## src/rtl/seven_segment_pkg.sv

```systemverilog
// ============================================================================
// Module      : seven_segment_pkg
// Description : Segment patterns, digit-select codes and FSM state type shared
//               by the seven-segment readback path.
// Revision    : 1.0 - initial release
// ============================================================================
`default_nettype none

package seven_segment_pkg;

  // Active-high segment patterns, bit order {g,f,e,d,c,b,a}
  localparam logic [6:0] SEG_0     = 7'h3F;
  localparam logic [6:0] SEG_1     = 7'h06;
  localparam logic [6:0] SEG_2     = 7'h5B;
  localparam logic [6:0] SEG_3     = 7'h4F;
  localparam logic [6:0] SEG_4     = 7'h66;
  localparam logic [6:0] SEG_5     = 7'h6D;
  localparam logic [6:0] SEG_6     = 7'h7D;
  localparam logic [6:0] SEG_7     = 7'h07;
  localparam logic [6:0] SEG_8     = 7'h7F;
  localparam logic [6:0] SEG_9     = 7'h6F;
  localparam logic [6:0] SEG_BLANK = 7'h00;

  localparam logic [1:0] DSEL_TENS = 2'b10;
  localparam logic [1:0] DSEL_ONES = 2'b01;

  typedef enum logic [0:0] {
    S_TENS = 1'b0,
    S_ONES = 1'b1
  } state_t;

  // t*10 as shift-and-add; 9*10+9 fits in 7 bits
  function automatic logic [6:0] times_ten(input logic [3:0] t);
    logic [6:0] w_t;
    w_t = {3'b000, t};
    return (w_t << 3) + (w_t << 1);
  endfunction

endpackage

`default_nettype wire

```

## src/rtl/seven_segment_digit_decode.sv

```systemverilog
// ============================================================================
// Module      : seven_segment_digit_decode
// Description : Combinational seven-segment pattern to BCD digit decoder with
//               optional blank-as-zero acceptance.
// Revision    : 1.0 - initial release
// ============================================================================
`default_nettype none

module seven_segment_digit_decode
  import seven_segment_pkg::*;
#(
  parameter bit BLANK_AS_ZERO = 1'b0
) (
  input  logic [6:0] seg,
  output logic       legal,
  output logic [3:0] digit
);

  always_comb begin
    legal = 1'b1;
    digit = 4'd0;
    case (seg)
      SEG_0:     digit = 4'd0;
      SEG_1:     digit = 4'd1;
      SEG_2:     digit = 4'd2;
      SEG_3:     digit = 4'd3;
      SEG_4:     digit = 4'd4;
      SEG_5:     digit = 4'd5;
      SEG_6:     digit = 4'd6;
      SEG_7:     digit = 4'd7;
      SEG_8:     digit = 4'd8;
      SEG_9:     digit = 4'd9;
      SEG_BLANK: legal = BLANK_AS_ZERO;
      default:   legal = 1'b0;
    endcase
  end

endmodule

`default_nettype wire

```

## src/rtl/seven_segment_to_decimal.sv

```systemverilog
// ============================================================================
// Module      : seven_segment_to_decimal
// Description : Debounces a multiplexed two-digit seven-segment bus and
//               reassembles the 0-99 value. Macro SEVSEG_BLANK_TENS_EN lets a
//               blank tens digit decode as zero.
// Revision    : 1.0 - initial release
// ============================================================================
`default_nettype none

module seven_segment_to_decimal
  import seven_segment_pkg::*;
#(
  parameter int STABLE_CYCLES = 4
) (
  input  logic       clk,
  input  logic       rst_n,
  input  logic [6:0] seg,
  input  logic [1:0] digit_sel,
  output logic [6:0] decimal,
  output logic       valid,
  output logic       error
);

`ifdef SEVSEG_BLANK_TENS_EN
  localparam bit c_blank_tens = 1'b1;
`else
  localparam bit c_blank_tens = 1'b0;
`endif

  localparam logic [3:0] c_stable = 4'(STABLE_CYCLES);

  logic [8:0] w_sample;
  logic [8:0] r_sample;
  logic [3:0] r_cnt;
  logic [3:0] w_cnt_next;
  logic       r_acc;
  state_t     r_state;
  logic [3:0] r_tens;

  logic       w_tens_legal;
  logic [3:0] w_tens_digit;
  logic       w_ones_legal;
  logic [3:0] w_ones_digit;
  logic [1:0] w_dsel;

  assign w_sample = {digit_sel, seg};
  assign w_dsel   = r_sample[8:7];

  // The run length is measured against the incoming sample so that an input
  // first present in cycle k is accepted in cycle k+STABLE_CYCLES.
  always_comb begin
    w_cnt_next = r_cnt;
    if (w_sample != r_sample)
      w_cnt_next = 4'd1;
    else if (r_cnt != c_stable)
      w_cnt_next = r_cnt + 4'd1;
  end

  always_ff @(posedge clk or negedge rst_n) begin
    if (!rst_n) begin
      r_sample <= 9'd0;
      r_cnt    <= 4'd0;
      r_acc    <= 1'b0;
    end else begin
      r_sample <= w_sample;
      r_cnt    <= w_cnt_next;
      r_acc    <= (w_cnt_next == c_stable) && (r_cnt != c_stable);
    end
  end

  seven_segment_digit_decode #(
    .BLANK_AS_ZERO(c_blank_tens)
  ) u_dec_tens (
    .seg   (r_sample[6:0]),
    .legal (w_tens_legal),
    .digit (w_tens_digit)
  );

  seven_segment_digit_decode #(
    .BLANK_AS_ZERO(1'b0)
  ) u_dec_ones (
    .seg   (r_sample[6:0]),
    .legal (w_ones_legal),
    .digit (w_ones_digit)
  );

  always_ff @(posedge clk or negedge rst_n) begin
    if (!rst_n) begin
      r_state <= S_TENS;
      r_tens  <= 4'd0;
      decimal <= 7'd0;
      valid   <= 1'b0;
      error   <= 1'b0;
    end else begin
      valid <= 1'b0;
      error <= 1'b0;
      if (r_acc) begin
        if (w_dsel == DSEL_TENS) begin
          if (w_tens_legal) begin
            r_tens  <= w_tens_digit;
            r_state <= S_ONES;
          end else begin
            error   <= 1'b1;
            r_state <= S_TENS;
          end
        end else if (w_dsel == DSEL_ONES) begin
          if (!w_ones_legal) begin
            error   <= 1'b1;
            r_state <= S_TENS;
          end else if (r_state == S_ONES) begin
            decimal <= times_ten(r_tens) + {3'b000, w_ones_digit};
            valid   <= 1'b1;
            r_state <= S_TENS;
          end
        end
      end
    end
  end

endmodule

`default_nettype wire

```

## config.mk

```make
export PLATFORM = asap7
export DESIGN_NAME = seven_segment_to_decimal
export DESIGN_NICKNAME = d
export VERILOG_FILES = /design/src/rtl/seven_segment_pkg.sv /design/src/rtl/seven_segment_digit_decode.sv /design/src/rtl/seven_segment_to_decimal.sv
export SDC_FILE = /design/constraint.sdc
export NUM_CORES = 1
export LEC_CHECK = 0
export BUFFER_PORTS_ARGS = -buffer_cell BUFx2_ASAP7_75t_R
export CAP_MARGIN = 5
export CORE_AREA = 1 1 8.1 8.3
export CORNER = TC
export CTS_BUF_LIST = BUFx8_ASAP7_75t_R
export CTS_CLUSTER_SIZE = 40
export DETAILED_ROUTE_END_ITERATION = 7
export DIE_AREA = 0 0 9.1 9.3
export GPL_TIMING_DRIVEN = 0
export PLACE_DENSITY = 0.87
export SLEW_MARGIN = 10
export SYNTH_ARGS = -nofsm -noshare
export SYNTH_HDL_FRONTEND = slang
export SYNTH_HIERARCHICAL = 1
export SYNTH_MINIMUM_KEEP_SIZE = 0
export SYNTH_SLANG_ARGS = --single-unit
```

## constraint.sdc

```tcl
# times in ps, capacitances in fF
create_clock -name clk -period 460 [get_ports clk]
set_input_delay 46 -clock clk [delete_from_list [all_inputs] [get_ports clk]]
set_output_delay 46 -clock clk [all_outputs]
set_load 0.5 [all_outputs]
```

## asap7_excerpts/config.mk

```make
# Excerpt of asap7/config.mk
# A value set with ?= is a default, which the design's own settings replace.
export DONT_USE_CELLS          = *x1p*_ASAP7* *xp*_ASAP7*
export DONT_USE_CELLS          += SDF* ICG*
export IO_PLACER_H             ?= M4
export IO_PLACER_V             ?= M5
export MIN_ROUTING_LAYER       ?= M2
export MIN_CLK_ROUTING_LAYER   ?= M4
export MAX_ROUTING_LAYER       ?= M7
```

## asap7_excerpts/tech.lef

```lef
# Excerpt of asap7/lef/asap7_tech_1x_201209.lef
LAYER M1
  TYPE ROUTING ;
  DIRECTION VERTICAL ;
  PITCH 0.036 ;
  WIDTH 0.018 ;
END M1
LAYER M2
  TYPE ROUTING ;
  DIRECTION HORIZONTAL ;
  WIDTH 0.018 ;
  PITCH 0.045 0.036 ;
END M2
LAYER M3
  TYPE ROUTING ;
  DIRECTION VERTICAL ;
  PITCH 0.036 ;
  WIDTH 0.018 ;
END M3
LAYER M4
  TYPE ROUTING ;
  DIRECTION HORIZONTAL ;
  PITCH 0.048 ;
  WIDTH 0.024 ;
END M4
LAYER M5
  TYPE ROUTING ;
  DIRECTION VERTICAL ;
  PITCH 0.048 ;
  WIDTH 0.024 ;
END M5
LAYER M6
  TYPE ROUTING ;
  DIRECTION HORIZONTAL ;
  PITCH 0.064 ;
  WIDTH 0.032 ;
END M6
LAYER M7
  TYPE ROUTING ;
  DIRECTION VERTICAL ;
  PITCH 0.064 ;
  WIDTH 0.032 ;
  TYPE ROUTING ;
  DIRECTION VERTICAL ;
END M7
# Excerpt of asap7/lef/asap7sc7p5t_28_R_1x_220121a.lef
SITE asap7sc7p5t
  CLASS CORE ;
  SIZE 0.054 BY 0.270 ;
END asap7sc7p5t
```

## asap7_excerpts/setRC.tcl

```tcl
# Excerpt of asap7/setRC.tcl
# Resistance in kohm and capacitance in fF, per um of wire. Final timing uses extracted values instead.
set_layer_rc -layer M2 -resistance 4.62311E-02 -capacitance 1.84542E-01
set_layer_rc -layer M3 -resistance 3.63251E-02 -capacitance 1.53955E-01
set_layer_rc -layer M4 -resistance 2.03083E-02 -capacitance 1.89434E-01
set_layer_rc -layer M5 -resistance 1.93005E-02 -capacitance 1.71593E-01
set_layer_rc -layer M6 -resistance 1.18619E-02 -capacitance 1.76146E-01
set_layer_rc -layer M7 -resistance 1.25311E-02 -capacitance 1.47030E-01
set_wire_rc -signal -resistance 3.23151E-02 -capacitance 1.73323E-01
set_wire_rc -clock -resistance 5.13971E-02 -capacitance 1.44549E-01
```

## asap7_excerpts/cells.lib

```liberty
/* Parts of the Liberty data used for synthesis and timing (excerpt, values as in the source).
   Cells: for some kinds of gate, the type with the most total area after synthesis. It also covers
   part of the worst setup path after layout. Delay tables are given for some arcs of that path, cut
   to the rows and columns near its slews and loads. Where several tables fit an arc's edges, the
   slowest sets its delay; tables that set no delay on this path are left out. Further tables are
   examples, with their first few index points only. All files have the units and conditions of the
   first. Other cells, attributes and tables are omitted. */
/* asap7/lib/NLDM/asap7sc7p5t_AO_RVT_TT_nldm_211120.lib.gz */
library (asap7sc7p5t_AO_RVT_TT_nldm_211120) {
  delay_model : table_lookup;
  capacitive_load_unit (1,ff);
  leakage_power_unit : "1pW";
  time_unit : "1ps";
  voltage_unit : "1V";
  nom_temperature : 25;
  nom_voltage : 0.7;
  operating_conditions (PVT_0P7V_25C) {
    process : 1;
    temperature : 25;
    voltage : 0.7;
  }
  cell (AO21x1_ASAP7_75t_R) {
    area : 0.08748;
    leakage_power () {
      value : 121.333;
    }
    pin (Y) {
      direction : output;
      function : "(A1 * A2) + (B)";
    }
    pin (A1) {
      direction : input;
      capacitance : 0.556025;
      rise_capacitance : 0.556025;
      fall_capacitance : 0.547479;
    }
    pin (A2) {
      direction : input;
      capacitance : 0.57002;
      rise_capacitance : 0.57002;
      fall_capacitance : 0.56961;
    }
    pin (B) {
      direction : input;
      capacitance : 0.570737;
      rise_capacitance : 0.56451;
      fall_capacitance : 0.570737;
    }
  }
}
/* asap7/lib/NLDM/asap7sc7p5t_INVBUF_RVT_TT_nldm_220122.lib.gz */
library (asap7sc7p5t_INVBUF_RVT_TT_nldm_211120) {
  cell (INVx1_ASAP7_75t_R) {
    area : 0.04374;
    leakage_power () {
      value : 51.1588;
    }
    pin (Y) {
      direction : output;
      function : "!A";
    }
    pin (A) {
      direction : input;
      capacitance : 0.619928;
      rise_capacitance : 0.619928;
      fall_capacitance : 0.619647;
    }
  }
}
/* asap7/lib/NLDM/asap7sc7p5t_SEQ_RVT_TT_nldm_220123.lib */
library (asap7sc7p5t_SEQ_RVT_TT_nldm_220123) {
  power_lut_template (passive_power_template_7x1) {
    variable_1 : input_transition_time;
  }
  cell (DFFASRHQNx1_ASAP7_75t_R) {
    area : 0.37908;
    leakage_power () {
      value : 288.555;
    }
    pin (QN) {
      direction : output;
      function : "IQN";
    }
    pin (CLK) {
      direction : input;
      capacitance : 0.462899;
      rise_capacitance : 0.462899;
      fall_capacitance : 0.461096;
      internal_power () {
        when : "(!D * !RESETN * !SETN * !QN)";
        rise_power (passive_power_template_7x1) {
          index_1 ("5, 10");
          values ( \
            "0.267014, 0.264108" \
          );
        }
      }
    }
    pin (D) {
      direction : input;
      capacitance : 0.561679;
      rise_capacitance : 0.561679;
      fall_capacitance : 0.558755;
    }
    pin (RESETN) {
      direction : input;
      capacitance : 0.73979;
      rise_capacitance : 0.73979;
      fall_capacitance : 0.737324;
    }
    pin (SETN) {
      direction : input;
      capacitance : 1.07945;
      rise_capacitance : 1.07724;
      fall_capacitance : 1.07945;
    }
    ff (IQN,IQNN) {
      clear : "!SETN";
      clocked_on : "CLK";
      next_state : "!D";
      preset : "!RESETN";
    }
  }
}
/* asap7/lib/NLDM/asap7sc7p5t_SIMPLE_RVT_TT_nldm_211120.lib.gz */
library (asap7sc7p5t_SIMPLE_RVT_TT_nldm_211120) {
  lu_table_template (delay_template_7x7_x1) {
    variable_1 : input_net_transition;
    variable_2 : total_output_net_capacitance;
  }
  power_lut_template (power_template_7x7_x1) {
    variable_1 : input_transition_time;
    variable_2 : total_output_net_capacitance;
  }
  cell (AND2x4_ASAP7_75t_R) {
    area : 0.1458;
    pin (Y) {
      direction : output;
      function : "(A * B)";
      timing () {
        related_pin : "A";
        timing_sense : positive_unate;
        timing_type : combinational;
        cell_rise (delay_template_7x7_x1) {
          index_1 ("20, 40");
          index_2 ("2.88, 5.76, 11.52");
          values ( \
            "22.5396, 26.1256, 32.4097", \
            "26.273, 29.9718, 36.3177" \
          );
        }
      }
    }
    pin (A) {
      direction : input;
      capacitance : 1.02282;
      rise_capacitance : 1.02282;
      fall_capacitance : 1.00014;
    }
    pin (B) {
      direction : input;
      capacitance : 0.986417;
      rise_capacitance : 0.98545;
      fall_capacitance : 0.986417;
    }
  }
  cell (AND3x1_ASAP7_75t_R) {
    area : 0.08748;
    leakage_power () {
      value : 100.76;
    }
    pin (Y) {
      direction : output;
      function : "(A * B * C)";
    }
    pin (A) {
      direction : input;
      capacitance : 0.589755;
      rise_capacitance : 0.589102;
      fall_capacitance : 0.589755;
    }
    pin (B) {
      direction : input;
      capacitance : 0.553015;
      rise_capacitance : 0.553015;
      fall_capacitance : 0.541101;
    }
    pin (C) {
      direction : input;
      capacitance : 0.55229;
      rise_capacitance : 0.55229;
      fall_capacitance : 0.539277;
    }
  }
  cell (FAx1_ASAP7_75t_R) {
    area : 0.20412;
    pin (CON) {
      direction : output;
      function : "(!A * !B) + (!A * !CI) + (!B * !CI)";
      timing () {
        related_pin : "CI";
        timing_sense : negative_unate;
        timing_type : combinational;
        when : "(A * !B)";
        cell_fall (delay_template_7x7_x1) {
          index_1 ("5, 10, 20, 40");
          index_2 ("1.44, 2.88");
          values ( \
            "18.3907, 26.7797", \
            "20.0678, 28.4641", \
            "23.1991, 31.6901", \
            "29.6789, 38.1638" \
          );
        }
      }
    }
    pin (SN) {
      direction : output;
      function : "(A * B * !CI) + (A * !B * CI) + (!A * B * CI) + (!A * !B * !CI)";
    }
    pin (A) {
      direction : input;
      capacitance : 1.82696;
      rise_capacitance : 1.82329;
      fall_capacitance : 1.82696;
    }
    pin (B) {
      direction : input;
      capacitance : 1.99671;
      rise_capacitance : 1.99586;
      fall_capacitance : 1.99671;
    }
    pin (CI) {
      direction : input;
      capacitance : 1.49446;
      rise_capacitance : 1.4923;
      fall_capacitance : 1.49446;
    }
  }
  cell (OR3x1_ASAP7_75t_R) {
    area : 0.08748;
    pin (Y) {
      direction : output;
      function : "(A) + (B) + (C)";
      timing () {
        related_pin : "A";
        timing_sense : positive_unate;
        timing_type : combinational;
        cell_rise (delay_template_7x7_x1) {
          index_1 ("20, 40, 80");
          index_2 ("1.44, 2.88");
          values ( \
            "20.9173, 26.7486", \
            "24.7738, 30.6284", \
            "29.7214, 35.622" \
          );
        }
      }
    }
    pin (A) {
      direction : input;
      capacitance : 0.591509;
      rise_capacitance : 0.591509;
      fall_capacitance : 0.589412;
    }
    pin (B) {
      direction : input;
      capacitance : 0.553062;
      rise_capacitance : 0.541743;
      fall_capacitance : 0.553062;
    }
    pin (C) {
      direction : input;
      capacitance : 0.553348;
      rise_capacitance : 0.540973;
      fall_capacitance : 0.553348;
    }
  }
  cell (XNOR2x2_ASAP7_75t_R) {
    area : 0.16038;
    pin (Y) {
      direction : output;
      function : "(A * B) + (!A * !B)";
      timing () {
        related_pin : "A";
        timing_sense : negative_unate;
        timing_type : combinational;
        when : "!B";
        cell_fall (delay_template_7x7_x1) {
          index_1 ("10, 20");
          index_2 ("1.44, 2.88");
          values ( \
            "35.4331, 39.0641", \
            "38.5392, 42.1549" \
          );
        }
      }
    }
    pin (A) {
      direction : input;
      capacitance : 0.972655;
      rise_capacitance : 0.968393;
      fall_capacitance : 0.972655;
    }
    pin (B) {
      direction : input;
      capacitance : 0.940348;
      rise_capacitance : 0.940348;
      fall_capacitance : 0.83577;
    }
  }
  cell (XOR2x2_ASAP7_75t_R) {
    area : 0.16038;
    leakage_power () {
      value : 239.295;
    }
    pin (Y) {
      direction : output;
      function : "(A * !B) + (!A * B)";
      internal_power () {
        related_pin : "B";
        when : "!A";
        rise_power (power_template_7x7_x1) {
          index_1 ("5, 10, 20");
          index_2 ("1.44, 2.88, 5.76");
          values ( \
            "0.198059, 0.204253, 0.212171", \
            "0.195256, 0.201792, 0.20982", \
            "0.192468, 0.198288, 0.20295" \
          );
        }
      }
    }
    pin (A) {
      direction : input;
      capacitance : 0.920837;
      rise_capacitance : 0.839147;
      fall_capacitance : 0.920837;
    }
    pin (B) {
      direction : input;
      capacitance : 0.972031;
      rise_capacitance : 0.972031;
      fall_capacitance : 0.964337;
    }
  }
}
```

### Yosys cells after proc, flatten, opt, wreduce, memory -nomap -nowiden

Index checks and enable logic that the tools add are counted.

* reduce and logical (&&, ||, !) cells: 6
* eq/ne operators: 15
* mux-type cells: 16
* bitwise gates (word level): 1
* add/sub/neg operators: 3

Operator list (count)
* $eq A7 B7 Y1 const B: 7
* $pmux W4 S9: 1
* $eq A7 B3 Y1 const B: 2
* $mux W1: 13
* $reduce_or A10 Y1: 1
* $ne A9 B9 Y1: 1
* $mux W4: 2
* $add A7 B4 Y7: 1
* $add A7 B5 Y7: 1
* $eq A7 B6 Y1 const B: 1
* $reduce_and A5 Y1: 1
* $add A4 B1 Y4 const B: 1
* $eq A4 B3 Y1 const B: 1
* $ne A4 B3 Y1 const B: 1
* $reduce_and A3 Y1: 1
* $eq A2 B1 Y1 const B: 1
* $eq A2 B2 Y1 const B: 1
* $reduce_and A2 Y1: 1
* $reduce_bool A2 Y1: 1
* $logic_and A1 B1 Y1: 1
* $not A1 Y1: 1

* input port bits: 11
* word-level logic and storage cells: 49
* register bits: 28
* output and inout port bits: 9

### Logic depth before layout (Yosys ltp)

* depth after elaboration: 7
* gate-level depth with buffers: 15
* gate-level depth less buffers: 14

### Hierarchy

The synthesis kept the hierarchy.

By module, submodules not included
* seven_segment_to_decimal: cells each 127, instances 1, sequential area each 10.614 um^2, area an instance 20.120 um^2
* seven_segment_digit_decode: cells each 33, instances 2, sequential area each 0.000 um^2, area an instance 3.062 um^2

### Worst setup path before layout

Ideal clock, no wire load.

* kind: register to register
* from: register r_sample[0]
* to: register decimal[5]
* path buffers: 0
* arrival time: 448.4 ps
* library setup time: 19.0 ps
* setup slack: -7.4 ps
* stages on the path, launching flop included: 15
* path through: DFFASRHQNx1 -> INVx1 -> AND2x4 -> AND5x1 -> AO32x1 -> OR3x1 -> AND2x2 -> FAx1 -> INVx1 -> AND2x2 -> FAx1 -> XOR2x2 -> XNOR2x2 -> NOR2x1 -> AO21x1

RTL lines
* start: declaration: RTL line seven_segment_to_decimal.sv:33 `logic [8:0] r_sample;`
* start signal: assignment: RTL line seven_segment_to_decimal.sv:65 `r_sample <= w_sample;`
* $eq A7 B7 Y1 or $eq A7 B3 Y1 (tied branches): RTL line seven_segment_digit_decode.sv:22 `case (seg)`
* $pmux W4 S9 *: RTL line seven_segment_digit_decode.sv:22
* named net w_ones_digit[1]: RTL line seven_segment_to_decimal.sv:43 `logic [3:0] w_ones_digit;`
* $add A7 B4 Y7 *: RTL line seven_segment_to_decimal.sv:111 `decimal <= times_ten(r_tens) + {3'b000, w_ones_digit};`
* end signal: assignment: RTL line seven_segment_to_decimal.sv:111
* end: declaration: RTL line seven_segment_to_decimal.sv:19 `output logic [6:0] decimal,`

Mark *: on every way through the listed nets, which the timed path passes. The rest lies on a longest branch.
A chain may end at the register's enable or synchronous reset.

### Final worst setup path

* from: register r_sample[3]
* to: register decimal[5]

Same word-level chain as after synthesis.

### The excerpt's cells in the synthesized netlist

Instances and area
* DFFASRHQNx1: count 28, area 10.614 um^2
* XOR2x2: count 12, area 1.925 um^2
* INVx1: count 39, area 1.706 um^2
* AND3x1: count 14, area 1.225 um^2
* AO21x1: count 13, area 1.137 um^2
* FAx1: count 3, area 0.612 um^2
* OR3x1: count 5, area 0.437 um^2
* AND2x4: count 2, area 0.292 um^2
* XNOR2x2: count 1, area 0.160 um^2
* other types (23): count 76, area 8.136 um^2
* total: count 193, area 26.244 um^2

### Cell delays on the worst setup path of the routed design

Extracted parasitics: loads include the wires, and delays are computed at the effective capacitance, not at the whole load.

* kind: register to register
* launch clock arrival: 46.5 ps

Arcs
* DFFASRHQNx1: arc CLK->QN, edges rise->fall, wire delay to the input 0.0 ps, input transition 18.7 ps, output load 2.50 fF, cell delay 69.4 ps, arrival at the output 115.9 ps
* INVx3: arc A->Y, edges fall->rise, wire delay to the input 0.2 ps, input transition 35.9 ps, output load 3.80 fF, cell delay 17.8 ps, arrival at the output 133.9 ps
* AND2x4: arc A->Y, edges rise->rise, wire delay to the input 0.5 ps, input transition 21.3 ps, output load 2.92 fF, cell delay 22.8 ps, arrival at the output 157.1 ps
* AND5x1: arc E->Y, edges rise->rise, wire delay to the input 0.1 ps, input transition 11.8 ps, output load 1.32 fF, cell delay 43.7 ps, arrival at the output 201.0 ps
* AO32x1: arc B1->Y, edges rise->rise, wire delay to the input 0.1 ps, input transition 21.6 ps, output load 2.09 fF, cell delay 34.8 ps, arrival at the output 235.8 ps
* OR3x1: arc A->Y, edges rise->rise, wire delay to the input 0.2 ps, input transition 25.7 ps, output load 1.47 fF, cell delay 22.1 ps, arrival at the output 258.1 ps
* AND2x2: arc A->Y, edges rise->rise, wire delay to the input 0.1 ps, input transition 16.5 ps, output load 1.61 fF, cell delay 22.7 ps, arrival at the output 280.9 ps
* FAx1: arc CI->CON, edges rise->fall, wire delay to the input 0.1 ps, input transition 12.6 ps, output load 1.62 fF, cell delay 21.9 ps, arrival at the output 303.0 ps
* INVx1: arc A->Y, edges fall->rise, wire delay to the input 0.1 ps, input transition 34.7 ps, output load 0.54 fF, cell delay 13.4 ps, arrival at the output 316.4 ps
* AND2x2: arc A->Y, edges rise->rise, wire delay to the input 0.0 ps, input transition 14.3 ps, output load 1.52 fF, cell delay 22.0 ps, arrival at the output 338.5 ps
* FAx1: arc CI->CON, edges rise->fall, wire delay to the input 0.1 ps, input transition 13.5 ps, output load 2.80 fF, cell delay 29.0 ps, arrival at the output 367.6 ps
* XOR2x2: arc A->Y, edges fall->rise, wire delay to the input 0.2 ps, input transition 52.3 ps, output load 1.12 fF, cell delay 43.7 ps, arrival at the output 411.4 ps
* XNOR2x2: arc A->Y, edges rise->fall, wire delay to the input 0.1 ps, input transition 12.2 ps, output load 1.18 fF, cell delay 35.4 ps, arrival at the output 446.9 ps
* NOR2x1: arc B->Y, edges fall->rise, wire delay to the input 0.1 ps, input transition 10.9 ps, output load 0.62 fF, cell delay 9.5 ps, arrival at the output 456.6 ps
* AO21x1: arc B->Y, edges rise->rise, wire delay to the input 0.0 ps, input transition 11.2 ps, output load 0.69 fF, cell delay 15.7 ps, arrival at the output 472.4 ps

* arrival time: 472.4 ps
* required time: 491.5 ps
* setup slack: 19.1 ps

==> impl_metrics.env <==
export IMPL_finalSetupViolCount=0
export IMPL_vias_per_cell=5.77
export IMPL_start_util_pct=52.8
export IMPL_dieArea_um2=84.6
export IMPL_power_frac_comb_pct=19.2
export IMPL_boundaryPins=20
export IMPL_netSwitchingFraction_pct=31.2
export IMPL_p_int_uw=80.6
export IMPL_cp_end_kind="flip-flop"
export IMPL_crit_path_max_fanout=5
export IMPL_ys_ff_latch=28
export IMPL_drc_errors=0
export IMPL_die_h_um=9.30
export IMPL_postRouteAntennaNets=0
export IMPL_powerDensity_nw_per_um2=3650
export IMPL_dp_hpwl_um=312
export IMPL_cp_start_kind="flip-flop"
export IMPL_synth_top_area_cell="DFFASRHQNx1"
export IMPL_fillCellCount=271
export IMPL_drive_gt1_share_pct=38.0
export IMPL_insertion_delay_ps=47
export IMPL_clock_skew_final_ps=2.77
export IMPL_n_antenna_cell=0
export IMPL_synth_cells=193
export IMPL_stdcell_count=307
export IMPL_grt_overflow=0
export IMPL_grt_pass1_wl_um=711
export IMPL_hold_viol=0
export IMPL_synth_top_area_share_pct=40.4
export IMPL_cts_sinks=28
export IMPL_place_congestion=0.502
export IMPL_port_buffers=19
export IMPL_routed_wl_um=422
export IMPL_crit_arrival_ps=472
export IMPL_dr_pass1_iters=3
export IMPL_clk_pin_slew_ps=19
export IMPL_finalWorstPathRequiredPeriod_ps=441
export IMPL_worst_pin_slew_ps=121
export IMPL_critical_path_class="reg -> reg"
export IMPL_peakVddDrop_uv=1430
export IMPL_dr_wl_m3_um=235
export IMPL_ys_warn_count=34
export IMPL_power_leakage_uw=0.0259
export IMPL_wl_m4_um=37
export IMPL_syn_to_final_growth_pct=22.3
export IMPL_power_switching_uw=36.5
export IMPL_synth_distinct_cells=32
export IMPL_clockBufferDepth=2
export IMPL_grt_use_total_pct=6.44
export IMPL_max_cap_violations=0
export IMPL_drv_slew=0
export IMPL_tritoncts="done"
export IMPL_grt_max_degree=29
export IMPL_status="finished, final reports clean"
export IMPL_core_area_um2=49.7
export IMPL_netlist_area_um2=26.2
export IMPL_numCtsBuffers=3
export IMPL_yosysSeqAreaShare_pct=40.4
export IMPL_rsz0062_at_grt="false"
export IMPL_cts_max_level=1
export IMPL_grt_pass1_vias=1713
export IMPL_synth_area_leaders="DFFASRHQNx1 (40%), XOR2x2 (7.3%), INVx1 (6.5%), AND3x1 (4.7%), AO21x1 (4.3%)"
export IMPL_timing_hold_ws_ps=1.17
export IMPL_max_freq_mhz=2270
export IMPL_vias=1770
export IMPL_cts_root_buf="BUFx8"
export IMPL_wl_per_cell_um=1.37
export IMPL_clkPwrFrac_pct=39.4
export IMPL_first_iter_violations=22
export IMPL_rows=26
export IMPL_power_total_uw=117
export IMPL_fin_crit_sh_pct=95.8
export IMPL_syn_area_per_cell_um2=0.136
export IMPL_p_seq_share_pct=41.4
export IMPL_slew_headroom_pct=62.1
export IMPL_ys_flop_type="DFFASRHQNx1"
export IMPL_min_path_type="in -> reg"
export IMPL_dp_cells=291
export IMPL_die_w_um=9.10
export IMPL_critical_path_required_ps=492
export IMPL_final_nets=270
export IMPL_synthArstFlopShare_pct=100
export IMPL_wl_m2_um=143
[area by class of cell]
class / instances / area, µm² / area share (%)
sequential: 28 / 10.6 / 33.1
timing repair buffer: 31 / 2.42 / 7.54
buffer: 4 / 0.510 / 1.59
tie: 28 / 1.22 / 3.81
clock buffer: 3 / 0.525 / 1.63
multi-input combinational: 120 / 13.3 / 41.4
tap: 52 / 1.52 / 4.72
inverter: 40 / 1.94 / 6.04
clock inverter: 1 / 0.0729 / 0.227
[what timing repair did]
action | 4_1_cts | 5_1_grt
endpoints found under the setup margin | 2 | 2
gates resized for setup | 8 | 0
pin swaps | 1 | 2
setup buffers | 5 | 6
gates cloned | 0 | 0
endpoints found under the hold margin | 0 | 1
hold buffers | 0 | 1
[placed cells by master (no fill, tap or decap), types with 5 or more instances in the layout]
cell / synthesis / final
INVx1: 39 / 32
DFFASRHQNx1: 28 / 28
TIEHIx1: 1 / 28
BUFx2: 1 / 21
AND3x1: 14 / 14
AO21x1: 13 / 13
XOR2x2: 12 / 12
BUFx3: 0 / 11
AND2x2: 10 / 10
OA21x2: 8 / 8
NOR2x1: 7 / 7
AND5x1: 6 / 6
OR3x1: 5 / 5
OR2x2: 5 / 5
NAND2x1: 5 / 5
[cell families (layout without fill, tap and decap cells)]
group | after synthesis | in the layout | share of synthesized area, %
AO/OA/AOI/OAI | 34 | 34 | 13.2
XOR/XNOR | 16 | 16 | 9.94
adder cells (fa/ha/maj) | 4 | 4 | 2.83
buffers and inverters | 44 | 79 | 8.78
flip-flops | 28 | 28 | 40.4
other | 1 | 28 | 0.167
AND/OR/NAND/NOR | 66 | 66 | 24.6
[worst max-delay path, cell delays in order (launching register included)]
cell and delay, ps:
DFFASRHQNx1 69, INVx3 18, AND2x4 23, AND5x1 44
AO32x1 35, OR3x1 22, AND2x2 23, FAx1 22
INVx1 13, AND2x2 22, FAx1 29, XOR2x2 44
XNOR2x2 35, NOR2x1 10, AO21x1 16
[per-layer routing]
layer | share of wire [%] | track usage (%) | vias to the layer above
M7 | 0 | 0 | -
M6 | 0 | 0 | 0
M5 | 1.7 | 1.60 | 0
M4 | 8.8 | 2.21 | 6
M3 | 56 | 13.9 | 81
M2 | 34 | 13.5 | 960
M1 | - | - | 723
[metrics by stage]
stage / area, µm² / util [%] / setup slack (ps) / setup TNS [ps]
after detailed placement: 30.4 / 61.1 / -16.0 / -28.8
after global placement: 30.4 / 61.1 / -11.8 / -21.6
after floorplan: 27.5 / - / 10.3 / 0
after global routing: 32.1 / 64.7 / 5.36 / 0
final: 32.1 / 64.7 / 19.1 / 0
after CTS: 31.5 / 63.4 / 1.87 / 0
[final timing paths]
check | cells after the start | endpoint | slack, ps | from
min in group asynchronous | 1 | valid$_DFF_PN0_ | 15 | rst_n
worst max-delay path | 14 | decimal[5]$_DFFE_PN0P_ | 19 | r_sample[3]$_DFF_PN0_
worst min register to register | 1 | error$_DFF_PN0_ | 69 | r_acc$_DFF_PN0_
worst max register to register | 14 | decimal[5]$_DFFE_PN0P_ | 19 | r_sample[3]$_DFF_PN0_
worst min-delay path | 1 | r_sample[0]$_DFF_PN0_ | 1 | seg[0]
max in group asynchronous | 1 | r_sample[3]$_DFF_PN0_ | 417 | rst_n
[power groups by stage]
stage	clock, µW	combinational, µW	sequential (µW)
2_1_floorplan	0	15.1	49.6
3_3_place_gp	0	19.4	49.7
3_5_place_dp	0	19.6	49.8
4_1_cts	46.4	20.8	48.7
5_1_grt	48.4	23.6	48.6
6_report	46.2	22.5	48.5
[synthesized netlist by cell type, drive strengths merged, types with 4 or more instances]
library cell / instances
BUF: 4
AND3: 15
NAND2: 5
INV: 40
AND4: 5
AND5: 6
OR3: 5
OA21: 8
XOR2: 15
DFFASRHQN: 28
AND2: 12
AO21: 13
OA211: 4
NOR2: 7
OR2: 5
[registers in the layout, summed over array words and instances, names as in the netlist]
name      cells
r_acc         1
r_sample      9
decimal       7
r_cnt         4
error         1
valid         1
r_state       1
r_tens        4
(Power assumes the default switching activity.)
